**src/rtl/des_pkg.sv**
```systemverilog
// Shared DES definitions: FSM state type, widths, shift schedule,
// permutation/S-box tables and the permutation helpers built on them.
package des_pkg;

  typedef enum logic [1:0] {IDLE, ROUND, DONE} state_t;

  localparam int ROUNDS  = 16;
  localparam int BLOCK_W = 64;
  localparam int HALF_W  = 32;
  localparam int RK_W    = 48;
  localparam int KH_W    = 28;
  localparam logic [3:0] LAST_ROUND = 4'(ROUNDS - 1);

  // Left-rotate amounts for encryption rounds 1..16; decryption walks it backwards.
  localparam logic [1:0] SHIFT [16] = '{2'd1, 2'd1, 2'd2, 2'd2, 2'd2, 2'd2, 2'd2, 2'd2,
                                        2'd1, 2'd2, 2'd2, 2'd2, 2'd2, 2'd2, 2'd2, 2'd1};

  // Tables hold 1-based DES bit numbers, bit 1 = MSB.
  localparam int IP_T [64] = '{58,50,42,34,26,18,10,2,60,52,44,36,28,20,12,4,
                               62,54,46,38,30,22,14,6,64,56,48,40,32,24,16,8,
                               57,49,41,33,25,17,9,1,59,51,43,35,27,19,11,3,
                               61,53,45,37,29,21,13,5,63,55,47,39,31,23,15,7};
  localparam int FP_T [64] = '{40,8,48,16,56,24,64,32,39,7,47,15,55,23,63,31,
                               38,6,46,14,54,22,62,30,37,5,45,13,53,21,61,29,
                               36,4,44,12,52,20,60,28,35,3,43,11,51,19,59,27,
                               34,2,42,10,50,18,58,26,33,1,41,9,49,17,57,25};
  localparam int E_T [48] = '{32,1,2,3,4,5,4,5,6,7,8,9,8,9,10,11,12,13,12,13,14,15,16,17,
                              16,17,18,19,20,21,20,21,22,23,24,25,24,25,26,27,28,29,28,29,30,31,32,1};
  localparam int P_T [32] = '{16,7,20,21,29,12,28,17,1,15,23,26,5,18,31,10,
                              2,8,24,14,32,27,3,9,19,13,30,6,22,11,4,25};
  localparam int PC1_T [56] = '{57,49,41,33,25,17,9,1,58,50,42,34,26,18,
                                10,2,59,51,43,35,27,19,11,3,60,52,44,36,
                                63,55,47,39,31,23,15,7,62,54,46,38,30,22,
                                14,6,61,53,45,37,29,21,13,5,28,20,12,4};
  localparam int PC2_T [48] = '{14,17,11,24,1,5,3,28,15,6,21,10,23,19,12,4,
                                26,8,16,7,27,20,13,2,41,52,31,37,47,55,30,40,
                                51,45,33,48,44,49,39,56,34,53,46,42,50,36,29,32};

  localparam int S_T [8][64] = '{
    '{14,4,13,1,2,15,11,8,3,10,6,12,5,9,0,7, 0,15,7,4,14,2,13,1,10,6,12,11,9,5,3,8,
      4,1,14,8,13,6,2,11,15,12,9,7,3,10,5,0, 15,12,8,2,4,9,1,7,5,11,3,14,10,0,6,13},
    '{15,1,8,14,6,11,3,4,9,7,2,13,12,0,5,10, 3,13,4,7,15,2,8,14,12,0,1,10,6,9,11,5,
      0,14,7,11,10,4,13,1,5,8,12,6,9,3,2,15, 13,8,10,1,3,15,4,2,11,6,7,12,0,5,14,9},
    '{10,0,9,14,6,3,15,5,1,13,12,7,11,4,2,8, 13,7,0,9,3,4,6,10,2,8,5,14,12,11,15,1,
      13,6,4,9,8,15,3,0,11,1,2,12,5,10,14,7, 1,10,13,0,6,9,8,7,4,15,14,3,11,5,2,12},
    '{7,13,14,3,0,6,9,10,1,2,8,5,11,12,4,15, 13,8,11,5,6,15,0,3,4,7,2,12,1,10,14,9,
      10,6,9,0,12,11,7,13,15,1,3,14,5,2,8,4, 3,15,0,6,10,1,13,8,9,4,5,11,12,7,2,14},
    '{2,12,4,1,7,10,11,6,8,5,3,15,13,0,14,9, 14,11,2,12,4,7,13,1,5,0,15,10,3,9,8,6,
      4,2,1,11,10,13,7,8,15,9,12,5,6,3,0,14, 11,8,12,7,1,14,2,13,6,15,0,9,10,4,5,3},
    '{12,1,10,15,9,2,6,8,0,13,3,4,14,7,5,11, 10,15,4,2,7,12,9,5,6,1,13,14,0,11,3,8,
      9,14,15,5,2,8,12,3,7,0,4,10,1,13,11,6, 4,3,2,12,9,5,15,10,11,14,1,7,6,0,8,13},
    '{4,11,2,14,15,0,8,13,3,12,9,7,5,10,6,1, 13,0,11,7,4,9,1,10,14,3,5,12,2,15,8,6,
      1,4,11,13,12,3,7,14,10,15,6,8,0,5,9,2, 6,11,13,8,1,4,10,7,9,5,0,15,14,2,3,12},
    '{13,2,8,4,6,15,11,1,10,9,3,14,5,0,12,7, 1,15,13,8,10,3,7,4,12,5,6,11,0,14,9,2,
      7,11,4,1,9,12,14,2,0,6,10,13,15,3,5,8, 2,1,14,7,4,10,8,13,15,12,9,0,3,5,6,11}};

  function automatic logic [0:63] des_ip(input logic [0:63] x);
    logic [0:63] y;
    for (int i = 0; i < 64; i++) y[6'(i)] = x[6'(IP_T[6'(i)] - 1)];
    return y;
  endfunction

  function automatic logic [0:63] des_fp(input logic [0:63] x);
    logic [0:63] y;
    for (int i = 0; i < 64; i++) y[6'(i)] = x[6'(FP_T[6'(i)] - 1)];
    return y;
  endfunction

  function automatic logic [0:47] des_e(input logic [0:31] x);
    logic [0:47] y;
    for (int i = 0; i < 48; i++) y[6'(i)] = x[5'(E_T[6'(i)] - 1)];
    return y;
  endfunction

  function automatic logic [0:31] des_p(input logic [0:31] x);
    logic [0:31] y;
    for (int i = 0; i < 32; i++) y[5'(i)] = x[5'(P_T[5'(i)] - 1)];
    return y;
  endfunction

  function automatic logic [0:55] des_pc1(input logic [0:63] x);
    logic [0:55] y;
    for (int i = 0; i < 56; i++) y[6'(i)] = x[6'(PC1_T[6'(i)] - 1)];
    return y;
  endfunction

  function automatic logic [0:47] des_pc2(input logic [0:55] x);
    logic [0:47] y;
    for (int i = 0; i < 48; i++) y[6'(i)] = x[6'(PC2_T[6'(i)] - 1)];
    return y;
  endfunction

  // Row comes from the outer bits, column from the inner four.
  function automatic logic [0:3] des_sbox_lookup(input int k, input logic [0:5] x);
    return 4'(S_T[3'(k)][{x[0], x[5], x[1:4]}]);
  endfunction

  function automatic logic [0:27] rotl28(input logic [0:27] x, input logic [1:0] n);
    case (n)
      2'd1:    return {x[1:27], x[0]};
      2'd2:    return {x[2:27], x[0:1]};
      default: return x;
    endcase
  endfunction

  function automatic logic [0:27] rotr28(input logic [0:27] x, input logic [1:0] n);
    case (n)
      2'd1:    return {x[27], x[0:26]};
      2'd2:    return {x[26:27], x[0:25]};
      default: return x;
    endcase
  endfunction

endpackage

```
**src/rtl/des_key_schedule.sv**
```systemverilog
// DES key schedule: PC1 on load, one round key per step.
// dir=0 (decrypt): key = PC2(C,D), then rotate right; first key is K16.
// dir=1 (encrypt): rotate left first, key = PC2 of the rotated halves; first key is K1.
module des_key_schedule
  import des_pkg::*;
(
  input  logic              clk,
  input  logic              reset,
  input  logic              load,
  input  logic              step,
  input  logic              dir,
  input  logic [0:63]       key_din,
  output logic [0:RK_W-1]   round_key
);

  logic [0:KH_W-1] c_q, d_q, c_enc, d_enc;
  logic [3:0]      idx_q;
  logic [1:0]      sh_enc, sh_dec;

  // Rotation amounts and the round key for the current round index.
  always_comb begin
    sh_enc    = SHIFT[idx_q];
    sh_dec    = SHIFT[4'd15 - idx_q];
    c_enc     = rotl28(c_q, sh_enc);
    d_enc     = rotl28(d_q, sh_enc);
    round_key = dir ? des_pc2({c_enc, d_enc}) : des_pc2({c_q, d_q});
  end

  // C/D registers: load from PC1, then advance one round per step.
  always_ff @(posedge clk) begin
    if (reset) begin
      c_q   <= '0;
      d_q   <= '0;
      idx_q <= '0;
    end else if (load) begin
      {c_q, d_q} <= des_pc1(key_din);
      idx_q      <= '0;
    end else if (step) begin
      idx_q <= idx_q + 4'd1;
      if (dir) begin
        c_q <= c_enc;
        d_q <= d_enc;
      end else if (idx_q != LAST_ROUND) begin
        c_q <= rotr28(c_q, sh_dec);
        d_q <= rotr28(d_q, sh_dec);
      end
    end
  end

endmodule

```
**src/rtl/des_sbox.sv**
```systemverilog
// The eight DES substitution boxes, 6 bits in, 4 bits out, DES bit order.
module des_sbox1 import des_pkg::*; (input logic [0:5] din, output logic [0:3] dout);
  assign dout = des_sbox_lookup(0, din);
endmodule

module des_sbox2 import des_pkg::*; (input logic [0:5] din, output logic [0:3] dout);
  assign dout = des_sbox_lookup(1, din);
endmodule

module des_sbox3 import des_pkg::*; (input logic [0:5] din, output logic [0:3] dout);
  assign dout = des_sbox_lookup(2, din);
endmodule

module des_sbox4 import des_pkg::*; (input logic [0:5] din, output logic [0:3] dout);
  assign dout = des_sbox_lookup(3, din);
endmodule

module des_sbox5 import des_pkg::*; (input logic [0:5] din, output logic [0:3] dout);
  assign dout = des_sbox_lookup(4, din);
endmodule

module des_sbox6 import des_pkg::*; (input logic [0:5] din, output logic [0:3] dout);
  assign dout = des_sbox_lookup(5, din);
endmodule

module des_sbox7 import des_pkg::*; (input logic [0:5] din, output logic [0:3] dout);
  assign dout = des_sbox_lookup(6, din);
endmodule

module des_sbox8 import des_pkg::*; (input logic [0:5] din, output logic [0:3] dout);
  assign dout = des_sbox_lookup(7, din);
endmodule

```
**src/rtl/des_decrypt_engine.sv**
```systemverilog
// Iterative DES engine, one Feistel round per clock, 17-cycle latency.
// Build option: DES_ENGINE_ENCRYPT_MODE_EN adds the encrypt_sel port
// (sampled at accept) selecting encryption key order K1..K16.
module des_decrypt_engine
  import des_pkg::*;
(
  input  logic        clk,
  input  logic        reset,
  input  logic        din_valid,
  output logic        din_ready,
  input  logic [0:63] ciphertext_din,
  input  logic [0:63] key_din,
`ifdef DES_ENGINE_ENCRYPT_MODE_EN
  input  logic        encrypt_sel,
`endif
  output logic        dout_valid,
  input  logic        dout_ready,
  output logic [0:63] plaintext_dout
);

  state_t               state_q, state_d;
  logic [0:HALF_W-1]    l_q, r_q, f_out, sout;
  logic [0:RK_W-1]      rk, er;
  logic [0:BLOCK_W-1]   pt_q;
  logic [3:0]           cnt_q;
  logic                 dv_q, load, step, dir;

`ifdef DES_ENGINE_ENCRYPT_MODE_EN
  logic enc_q;

  // Direction is latched with the block so it cannot change mid-run.
  always_ff @(posedge clk) begin
    if (reset)     enc_q <= 1'b0;
    else if (load) enc_q <= encrypt_sel;
  end
  assign dir = enc_q;
`else
  assign dir = 1'b0;
`endif

  des_key_schedule u_ks (
    .clk       (clk),
    .reset     (reset),
    .load      (load),
    .step      (step),
    .dir       (dir),
    .key_din   (key_din),
    .round_key (rk)
  );

  assign er = des_e(r_q) ^ rk;

  des_sbox1 u_s1 (.din(er[0:5]),   .dout(sout[0:3]));
  des_sbox2 u_s2 (.din(er[6:11]),  .dout(sout[4:7]));
  des_sbox3 u_s3 (.din(er[12:17]), .dout(sout[8:11]));
  des_sbox4 u_s4 (.din(er[18:23]), .dout(sout[12:15]));
  des_sbox5 u_s5 (.din(er[24:29]), .dout(sout[16:19]));
  des_sbox6 u_s6 (.din(er[30:35]), .dout(sout[20:23]));
  des_sbox7 u_s7 (.din(er[36:41]), .dout(sout[24:27]));
  des_sbox8 u_s8 (.din(er[42:47]), .dout(sout[28:31]));

  assign f_out          = des_p(sout);
  assign dout_valid     = dv_q;
  assign plaintext_dout = pt_q;

  // State register.
  always_ff @(posedge clk) begin
    if (reset) state_q <= IDLE;
    else       state_q <= state_d;
  end

  // Next state plus accept / key-step strobes.
  always_comb begin
    state_d   = state_q;
    din_ready = 1'b0;
    load      = 1'b0;
    step      = 1'b0;
    case (state_q)
      IDLE: begin
        din_ready = 1'b1;
        if (din_valid) begin
          load    = 1'b1;
          state_d = ROUND;
        end
      end
      ROUND: begin
        step = 1'b1;
        if (cnt_q == LAST_ROUND) state_d = DONE;
      end
      DONE: begin
        if (dout_ready) state_d = IDLE;
      end
      default: state_d = IDLE;
    endcase
  end

  // Feistel datapath, round counter and result register.
  always_ff @(posedge clk) begin
    if (reset) begin
      l_q   <= '0;
      r_q   <= '0;
      cnt_q <= '0;
      pt_q  <= '0;
      dv_q  <= 1'b0;
    end else begin
      if (load) begin
        {l_q, r_q} <= des_ip(ciphertext_din);
        cnt_q      <= '0;
      end
      if (step) begin
        l_q   <= r_q;
        r_q   <= l_q ^ f_out;
        cnt_q <= cnt_q + 4'd1;
        if (cnt_q == LAST_ROUND) begin
          pt_q <= des_fp({l_q ^ f_out, r_q});
          dv_q <= 1'b1;
        end
      end
      if (state_q == DONE && dout_ready) dv_q <= 1'b0;
    end
  end

endmodule

```
**config.mk**
```make
export PLATFORM = asap7
export DESIGN_NAME = des_decrypt_engine
export DESIGN_NICKNAME = d
export VERILOG_FILES = /design/src/rtl/des_pkg.sv /design/src/rtl/des_key_schedule.sv /design/src/rtl/des_sbox.sv /design/src/rtl/des_decrypt_engine.sv
export SDC_FILE = /design/constraint.sdc
export NUM_CORES = 1
export LEC_CHECK = 0
export ABC_AREA = 1
export CAP_MARGIN = 20
export CORE_AREA = 1.2 1.2 14.2 14.4
export CORNER = BC
export CTS_CLUSTER_SIZE = 10
export DETAILED_ROUTE_END_ITERATION = 8
export DIE_AREA = 0 0 15.4 15.6
export DONT_BUFFER_PORTS = 1
export PLACE_DENSITY = 0.67
export SLEW_MARGIN = 40
export SYNTH_ARGS = -nofsm -noshare
export SYNTH_HDL_FRONTEND = slang
export SYNTH_SLANG_ARGS = --single-unit
```
**constraint.sdc**
```tcl
# times in ps, capacitances in fF
create_clock -name clk -period 220 [get_ports clk]
set_clock_uncertainty 5 [all_clocks]
set_input_delay 33 -clock clk [delete_from_list [all_inputs] [get_ports clk]]
set_output_delay 33 -clock clk [all_outputs]
set_load 5 [all_outputs]
```
# Word level (Yosys, flattened, before mapping)
# Memory sizes are Yosys's and may differ from the RTL's.
# Cells that the tools add are included.
# word_totals
mem_bits_ro,8224
memories,5
register_bits,147
input_bits,132
# classes
n_bitwise,7
n_addsub,3
eq_ne,9
magnitude_cmp,5
n_reduce_logical,10
n_mux,31
# memory_table
name,depth,width,read_ports,rd_ports_with_merged_regs,wr,line_no,text
(no name shown),64,32,1,0,0,des_pkg.sv:95,"return 4'(S_T[3'(k)][{x[0], x[5], x[1:4]}]);"
(no name shown),64,32,1,0,0,des_pkg.sv:95,
(no name shown),64,32,1,0,0,des_pkg.sv:95,
(no name shown),64,32,1,0,0,des_pkg.sv:95,
(no name shown),16,2,1,0,0,des_key_schedule.sv:23,sh_dec = SHIFT[4'd15 - idx_q];
# op_table
operator,n
$mux 28,7
$pmux 28 s2,2
$mux 32,2
$xor 48x48->48,1
$xor 32x32->32,1
$ge 7x7->1 const B,4
$not 6->7,4
$mux 4,6
$mux 2,7
$add 4x1->4 const B,2
$mux 3,2
$ne 2x2->1 const B,3
$pmux 2 s3,1
$reduce_and 3->1,2
$ge 5x5->1 const B,1
$not 4->5,1
$eq 2x1->1 const B,2
$eq 2x2->1 const B,2
$eq 4x4->1 const B,1
$mux 1,4
$ne 4x4->1 const B,1
$reduce_bool 2->1,2
$reduce_or 2->1,2
$sub 4x4->4 const A,1
other kinds (4),4

# Longest topological paths before layout
# Gate-level depths: netlist (run 1).
# depth
depth_word,10
mapped_depth,12
ltp_nobuf,11

# By module
# From an unflattened synthesis (run 1), not the netlist that was laid out.
# unflattened
cells_unflattened,1304
area_unflattened_um2,145.261
# by_module_without_submodules
module,area_each_um2,instances,cells_each,seq_area_each_um2
des_key_schedule,82.654,1,729,17.496
des_decrypt_engine,23.765,1,203,6.998
des_sbox1,10.483,1,99,0.000
des_sbox2,9.652,1,94,0.000
des_sbox3,9.652,1,94,0.000
des_sbox4,9.054,1,85,0.000

# Worst setup path before layout (run 1)
# No wires, ideal clock.
# synth_timing
path_kind,reg-to-reg
from,register state_q[1]
to,register u_ks.c_q[15] (netlist name)
t_required_ps,199.9
path_buffers,1
arrival_ps,180.0
setup_ps,15.1
stages_incl_launch_ff,8
slack_ps,19.9
cell_sequence,DFFHQNx1 INVx1 NOR2x2 OA21x2 NOR2x2 BUFx2 AO21x1 AOI21x1
# synth_between
elab_chain_len,4
elab_cells_between_ends,9
cone_classes,1 x eq/ne; 3 x mux; 5 x reduce/logical
# synth_lines
element,line_no,text
"start, declared",des_decrypt_engine.sv:21,"state_t state_q, state_d;"
"start signal, assigned",des_decrypt_engine.sv:69,else state_q <= state_d;
$eq 2x1->1 or $logic_not 2->1 (tied branches),des_decrypt_engine.sv:78,case (state_q)
$mux 1,des_decrypt_engine.sv:78,
$reduce_bool 2->1 (no source line) or $reduce_bool 3->1 (tied branches),n/a,
$reduce_and 3->1 (no source line),n/a,
"end signal, assigned",des_key_schedule.sv:36,"{c_q, d_q} <= des_pc1(key_din);"
"end signal, assigned",des_key_schedule.sv:41,c_q <= c_enc;
"end signal, assigned",des_key_schedule.sv:44,"c_q <= rotr28(c_q, sh_dec);"
"end, declared",des_key_schedule.sv:16,"logic [0:KH_W-1] c_q, d_q, c_enc, d_enc;"
# Several ways; a longest one is shown, not always the timed one. The select of a mux whose other input is x is not followed.
# A chain may end at the register's enable or synchronous reset.

# Worst setup path in the final report (run 1)
# layout_timing
from,register u_ks.c_q[11] (netlist name)
to,register pt_q (netlist bit plaintext_dout[3])
# layout_between
elab_chain_len,6
elab_cells_between_ends,7
cone_classes,1 x order compare; 2 x mux; 3 x bitwise; 1 x memory
# layout_lines
element,line_no,text
$xor 48x48->48 *,des_decrypt_engine.sv:51,assign er = des_e(r_q) ^ rk;
$not 6->7 (not written as such) *,des_pkg.sv:95,
$mem_v2 64x32 or $ge 7x7->1 (tied branches),n/a,
$mux 3 (not written as such) * (2 in series),des_pkg.sv:95,
$xor 32x32->32 *,des_decrypt_engine.sv:115,"pt_q <= des_fp({l_q ^ f_out, r_q});"
"end signal, assigned",des_decrypt_engine.sv:115,
"end, declared",des_decrypt_engine.sv:24,logic [0:BLOCK_W-1] pt_q;
# Mark *: on every way between the ends. The rest lies on a longest branch, timed or not.

==> results.md, run 1 <==
* Main combinational cell family by area after synthesis: compound AO/OA/AOI/OAI gates
* Routed length on M4 at about 110 um
* M3 Wirelength at ~650 um
* Slew headroom at 0.772
* Post-synthesis register bit count at 56
* Max Freq at ~4700 MHz
* Starting density of the core at 0.398
* Switching Power at 0.587 mW
* First-pass GRT wire length at roughly 2100 um
* Die area at 240 um^2
* Worst R2R Start: u_ks.c_q[11]
* Core area at approximately 170 um^2
* Final Instance Count excl. Fillers at 736
* M2 wire length at between 500 and 600 um
* Drt first-iter violations at between 100 and 150
* Lkg Pwr at around 44 nW
* Die height at about 16 um
* Startpoint Class: flip-flop
* CTS clk-pin slew, worst paths at approximately 27 ps
* Pins Over Slew Limit at 0
* Worst Hold Launch: ciphertext_din[17]
* Fin crit share at 0.959
* Syn. warnings at 11
* RSZ-0062 raised after global routing: false
* Routed vias at 4663
* Row count at 48
* Share of layout cells above drive strength 1 at 0.266
* CTS H-tree depth at 2
* Post-synthesis adder-cell area fraction at 0
* Final nets at between 700 and 800
* Clock root cell: BUFx4
* Inst Count DP at 710
* Setup ws final at 8.99 ps
* Post-synthesis sequential area ratio at 0.245
* DIE WIDTH at approximately 15 um
* First-pass DRT Iterations at 3
* Antenna-violating nets left at 0
* Simple logic cell fraction of the synthesized area at 0.238
* WL final at roughly 1300 um
* Largest net degree at the start of global routing at 28
* Share of total power in combinational logic at 0.499
* Hold slack final at about 1.1 ps
* Unique masters post-synth at 30
* I/O pin count at between 150 and 200
* Max-Cap Viols at 0
* R2R Setup Slk at approximately 9.0 ps
* Post-synthesis compound-gate area fraction at 0.308
* GRT overflow at 0
* Peak VDD IR at slightly below 0.006 V
* Xor/xnor cell area share of the yosys netlist at 0.0563
* Vias in the first global route at about 4.5k
* Status: finished, final reports clean
* Number of buffers added on ports at 0
* Type of the worst min-delay path: primary input to flip-flop
* Post-place setup slack at slightly below 4 ps
* Sw frac at 0.430
* CP max FO at 8
* Clock sinks at 56
* Mapped Avg Cell Area at about 0.11 um^2
* Min Tclk post-route at approximately 210 ps
* Clock Tree Buf Depth at 2
* Ant. Diodes at 0
* Area of the multi-input gates at 40.1 um^2
* CP Data Required Time at about 250 ps
* Num CTS Buffers at 5
* Crit Path Class: flip-flop to flip-flop
* P&R area growth vs syn at 6.33%
* Setup tns final at 0 ps
* Synthesized instance count at 606
* GRT Total Usage at 0.0676
* Power per cell area at slightly below 20000 nW/um^2
* Worst Max-Slew Pin Slew at ~73 ps
* RePlAce Congestion at roughly 0.54
* CTS tree: done
* DRC errors left at 0
* Hold Fails Final Rpt at 0
* Pint at around 0.8 mW
* DR WL/cell at roughly 1.8 um
* Vias per Instance at 6.34
* Clock Power Share at 0.161
* Register area at about 16 um^2
* Detailed Place HPWL at 1050 um
* Crit path from: u_ks.c_q[11]
* Final-layout fill cell count at about 880
* CP endpoint kind: flip-flop
* Arr. time, crit path at about 240 ps
* Setup violators final at 0
* Synthesized cell area at approximately 67 um^2
* Seq pwr share at 0.340
* Clock latency on the worst-skew pair at ~48 ps
==> flip-flops by register name, summed over array words and instances, names as in the netlist <==
register,flops
l_q,7
dout_valid,1
cnt_q,4
r_q,7
plaintext_dout,3
state_q,2
u_ks.idx_q,4
u_ks.c_q,28
==> worst max-delay path, stage by stage, from the launching register on <==
cell,delay [ps]
DFFHQNx1,53
XNOR2x2,43
NAND2x2,16
INVx1,9
OAI21x1,11
AOI21x1,10
NAND2x1,11
NAND2x1,10
XOR2x1,21
AOI21x1,10
==> power by group through the flow <==
stage	sequential (mW)	combinational (mW)	clock (mW)
after floorplan	0.474	0.626	0
after global placement	0.479	0.657	0
after detailed placement	0.480	0.666	0
after CTS	0.465	0.679	0.223
after global routing	0.467	0.710	0.230
final	0.464	0.680	0.219
==> final cells by class <==
cell class,instances,share of cell area
flip-flops and latches,56,0.231
well taps,96,0.0396
inverters,71,0.0453
multi-input cells,390,0.567
clock buffers,5,0.00721
repair buffers,54,0.0674
tie cells,61,0.0377
clock inverters,3,0.00536
==> worst paths after layout <==
check	end	cells past startpoint
setup / recovery	plaintext_dout[3]	9
hold / removal	l_q[5]	2
setup reg to reg	plaintext_dout[3]	9
hold reg to reg	l_q[15]	1
==> cells by family (layout without fill, tap and decap cells) <==
kind of cell,count (synthesis),count (layout)
compound gates,194,194
simple gates,173,173
buf+inv,159,133
flops,56,56
xor+xnor,23,23
other cells,1,61
==> what timing repair did <==
| item | in CTS | in global routing |
|---|---|---|
| setup buffers | 0 | 1 |
| endpoints found under the hold margin | 28 | 0 |
| gates resized for setup | 0 | 2 |
| hold buffers | 17 | 0 |
| setup endpoints to repair | 0 | 3 |
==> stage by stage <==
step	area [um^2]	power (mW)	util
floorplan	69.2	1.10	-
global placement	68.5	1.14	0.410
detailed placement	68.5	1.15	0.410
CTS	70.7	1.37	0.422
global route	70.7	1.41	0.423
finish	70.7	1.36	0.423
==> cell usage after synthesis <==
library cell  count  area (um^2)
XOR2x1            4        0.700
INVx3             1       0.0729
NOR2x2            5        0.729
OR2x2             3        0.262
INVx1            65         2.84
XOR2x2           14         2.25
BUFx6f            4        0.583
TIELOx1           1       0.0437
BUFx3             8        0.700
DFFHQNx1         56         16.3
BUFx2            75         5.47
OAI21x1          19         2.22
OA21x2           27         2.76
AND3x1           12         1.05
OR3x1             1       0.0875
INVx2             5        0.292
BUFx4f            1        0.117
AOI21x1          52         6.07
NOR2x1           67         5.86
AO21x1           67         5.86
OAI22x1           5        0.729
NOR3x1            2        0.321
AOI221x1          1        0.204
XNOR2x2           5        0.802
OA211x2          22         2.57
NAND2x2           3        0.437
NAND2x1          58         5.07
NAND3x1           1        0.160
AO32x1            1        0.117
AND2x2           21         1.84
==> layout by cell type (no fill, tap or decap), drive strengths merged, types with 2 or more instances in the layout <==
master  count
OAI22       5
TIELO      61
AO21       67
XNOR2       5
DFFHQN     56
AOI21      52
INV        74
XOR2       18
OA211      22
NOR2       72
AND3       12
BUF        59
OA21       27
NAND2      61
OR2         3
NOR3        2
OAI21      19
AND2       21
==> per-layer routing <==
layer | part of all wire | up-vias | global-route usage
M7 | 0 | - | 0
M6 | 0 | 0 | 0
M5 | 0.037 | 0 | 0.0186
M4 | 0.079 | 52 | 0.0178
M3 | 0.48 | 243 | 0.134
M2 | 0.40 | 2469 | 0.157
M1 | - | 1899 | -
Note: power is estimated with default switching activity, not from simulation.
==> run 2: changes to the inputs <==
--- a/config.mk
+++ b/config.mk
@@ -6,14 +6,14 @@
 export NUM_CORES = 1
 export LEC_CHECK = 0
 export ABC_AREA = 1
+export BUFFER_PORTS_ARGS = -buffer_cell BUFx2_ASAP7_75t_R
 export CAP_MARGIN = 20
 export CORE_AREA = 1.2 1.2 14.2 14.4
 export CORNER = BC
 export CTS_CLUSTER_SIZE = 10
 export DETAILED_ROUTE_END_ITERATION = 8
 export DIE_AREA = 0 0 15.4 15.6
-export DONT_BUFFER_PORTS = 1
-export PLACE_DENSITY = 0.67
+export PLACE_DENSITY = 0.78
 export SLEW_MARGIN = 40
 export SYNTH_ARGS = -nofsm -noshare
 export SYNTH_HDL_FRONTEND = slang
==> results.md, run 2 (same netlist as run 1, synthesis figures left out) <==
* Status: finished, final reports clean
* Share of layout cells above drive strength 1 at 0.268 (+0.00259)
* Startpoint Class: flip-flop
* CTS clk-pin slew, worst paths at 24 ps (-3 ps)
* GRT Total Usage at 0.0626 (-0.00498)
* Most frequent cells in the layout: AO21x1, NOR2x1, INVx1
* Worst hold path endpoint: u_ks.c_q[13]
* DR WL/cell at 1.66 um (-9.4%)
* Vias per Instance at 6.22 (-1.9%)
* DRC errors left at 0 (unchanged)
* Num CTS Buffers at 5 (unchanged)
* Largest regs: u_ks.c_q (28), l_q (7), r_q (7)
* Drt first-iter violations at 82 (-28%)
* Lkg Pwr at 43.9 nW (about the same)
* First-pass GRT wire length at 2000 um (-6.8%)
* Slew headroom at 0.766 (-0.00568)
* RSZ-0062 raised after global routing: false
* Worst Max-Slew Pin Slew at 74.9 ps (+1.82 ps)
* Die area at 240 um^2 (unchanged)
* Vias in the first global route at 4318 (-3.9%)
* DIE WIDTH at 15.4 um (unchanged)
* Post-place setup slack at 10.5 ps (+6.59 ps)
* Post-CTS setup buffer count at 0 (unchanged)
* RePlAce Congestion at 0.564 (+4.9%)
* Hold_buf cts at 1 (-16)
* Hold Fails Final Rpt at 0 (unchanged)
* Number of buffers added on ports at 23 (+23)
* First-pass DRT Iterations at 3 (unchanged)
* Setup violators final at 0 (unchanged)
* GR Layer Usage M3 at 0.116 (-0.0183)
* Row count at 48 (unchanged)
* M3 Wirelength at 545 um (-16%)
* Ant. Diodes at 0 (unchanged)
* Min Tclk post-route at 212 ps (+1.23 ps)
* Max Freq at 4710 MHz (-0.58%)
* Die height at 15.6 um (unchanged)
* Routed length on M4 at 98 um (-8.4%)
* M2 wire length at 538 um (-0.74%)
* Clock Tree Buf Depth at 2 (unchanged)
* Routed vias at 4607 (-1.2%)
* Reg-to-reg endpoint: plaintext_dout[27]
* Clock sinks at 56 (unchanged)
* Detailed Place HPWL at 977 um (-7.4%)
* Max-Cap Viols at 0 (unchanged)
* Starting density of the core at 0.398 (unchanged)
* Arr. time, crit path at 245 ps (about the same)
* Total Power at 1.32 mW (-3.2%)
* Largest net degree at the start of global routing at 25 (-11%)
* Busiest layer in global routing: M2
* GR Layer Usage M2 at 0.152 (-0.00464)
* Setup ws final at 7.76 ps (-1.23 ps)
* Peak VDD IR at 0.00406 V (-30%)
* CP Data Required Time at 252 ps (about the same)
* GRT overflow at 0 (unchanged)
* R2R Setup Slk at 8 ps (about the same)
* Crit Path Class: flip-flop to flip-flop
* WL final at 1230 um (-8.8%)
* Clock latency on the worst-skew pair at 46 ps (-2 ps)
* M4 Track Usage GR at 0.0184 (+0.000642)
* Final nets at 777 (+0.78%)
* P&R area growth vs syn at 6.71%
* CP max FO at 7 (-1)
* Power per cell area at 18600 nW/um^2 (-3.5%)
* Pins Over Slew Limit at 0 (unchanged)
* Type of the worst min-delay path: primary input to flip-flop
* Hold Crit Depth at 4 (+2)
* CTS H-tree depth at 2 (unchanged)
* CTS resizes at 0 (unchanged)
* CP endpoint kind: flip-flop
* I/O pin count at 198 (unchanged)
* Core area at 167 um^2 (unchanged)
* Worst R2R Start: u_ks.c_q[14]
* Worst R2R Path Depth at 9 (unchanged)
* Largest Register: u_ks.c_q
* Worst Hold Launch: key_din[17]
* Antenna-violating nets left at 0 (unchanged)
* Max FFs per register at 28 (unchanged)
* Clock root cell: BUFx4
* CTS tree: done
* Setup tns final at 0 ps (unchanged)
* Fin crit share at 0.965 (+0.00560)
==> run 2: critical path, stage by stage (launching register included) <==
cell	delay (ps)
DFFHQNx1	53
XOR2x1	36
NOR2x1	24
OAI21x1	15
AOI21x1	9
NOR2x1	13
INVx1	9
AOI21x1	10
NOR2x1	15
AOI21x1	11
==> run 2: worst max path at each step <==
| stage | start | endpoint |
|---|---|---|
| after floorplan | state_q[1] | u_ks.c_q[15] |
| after global placement | u_ks.c_q[14] | plaintext_dout[27] |
| after detailed placement | u_ks.c_q[14] | plaintext_dout[27] |
| after CTS | u_ks.c_q[11] | r_q[15] |
| after global routing | u_ks.c_q[14] | plaintext_dout[27] |
| final | u_ks.c_q[14] | plaintext_dout[27] |
==> run 2: cell type report <==
class,count,area [um^2]
tie,61,2.67
tap,96,2.80
inverter,71,3.21
sequential,56,16.3
clock inverter,2,0.146
fill,898,96.3
clock buffer,5,0.510
timing repair buffer,60,5.25
multi-input combinational,390,40.1
==> run 2: per-stage QoR <==
stage,utilization,instances,area (um^2),hold slack [ps]
detailed placement,0.420,733,70.3,39.4
global placement,0.420,733,70.3,38.8
floorplan,-,666,69.2,34.2
global route,0.424,741,71.0,3.29
finish,0.424,741,71.0,3.78
CTS,0.424,741,71.0,3.83
==> run 2: per-layer routing <==
metal | vias up | share of wire
M7 | - | 0
M6 | 0 | 0
M5 | 0 | 0.037
M4 | 52 | 0.080
M3 | 207 | 0.44
M2 | 2440 | 0.44
M1 | 1908 | -
==> run 2: power breakdown <==
part	switching, mW	internal [mW]	leakage [nW]
clock network	0.125	0.0603	0.478
registers	0.0392	0.426	9.11
logic	0.392	0.277	34.3
total	0.557	0.763	43.9
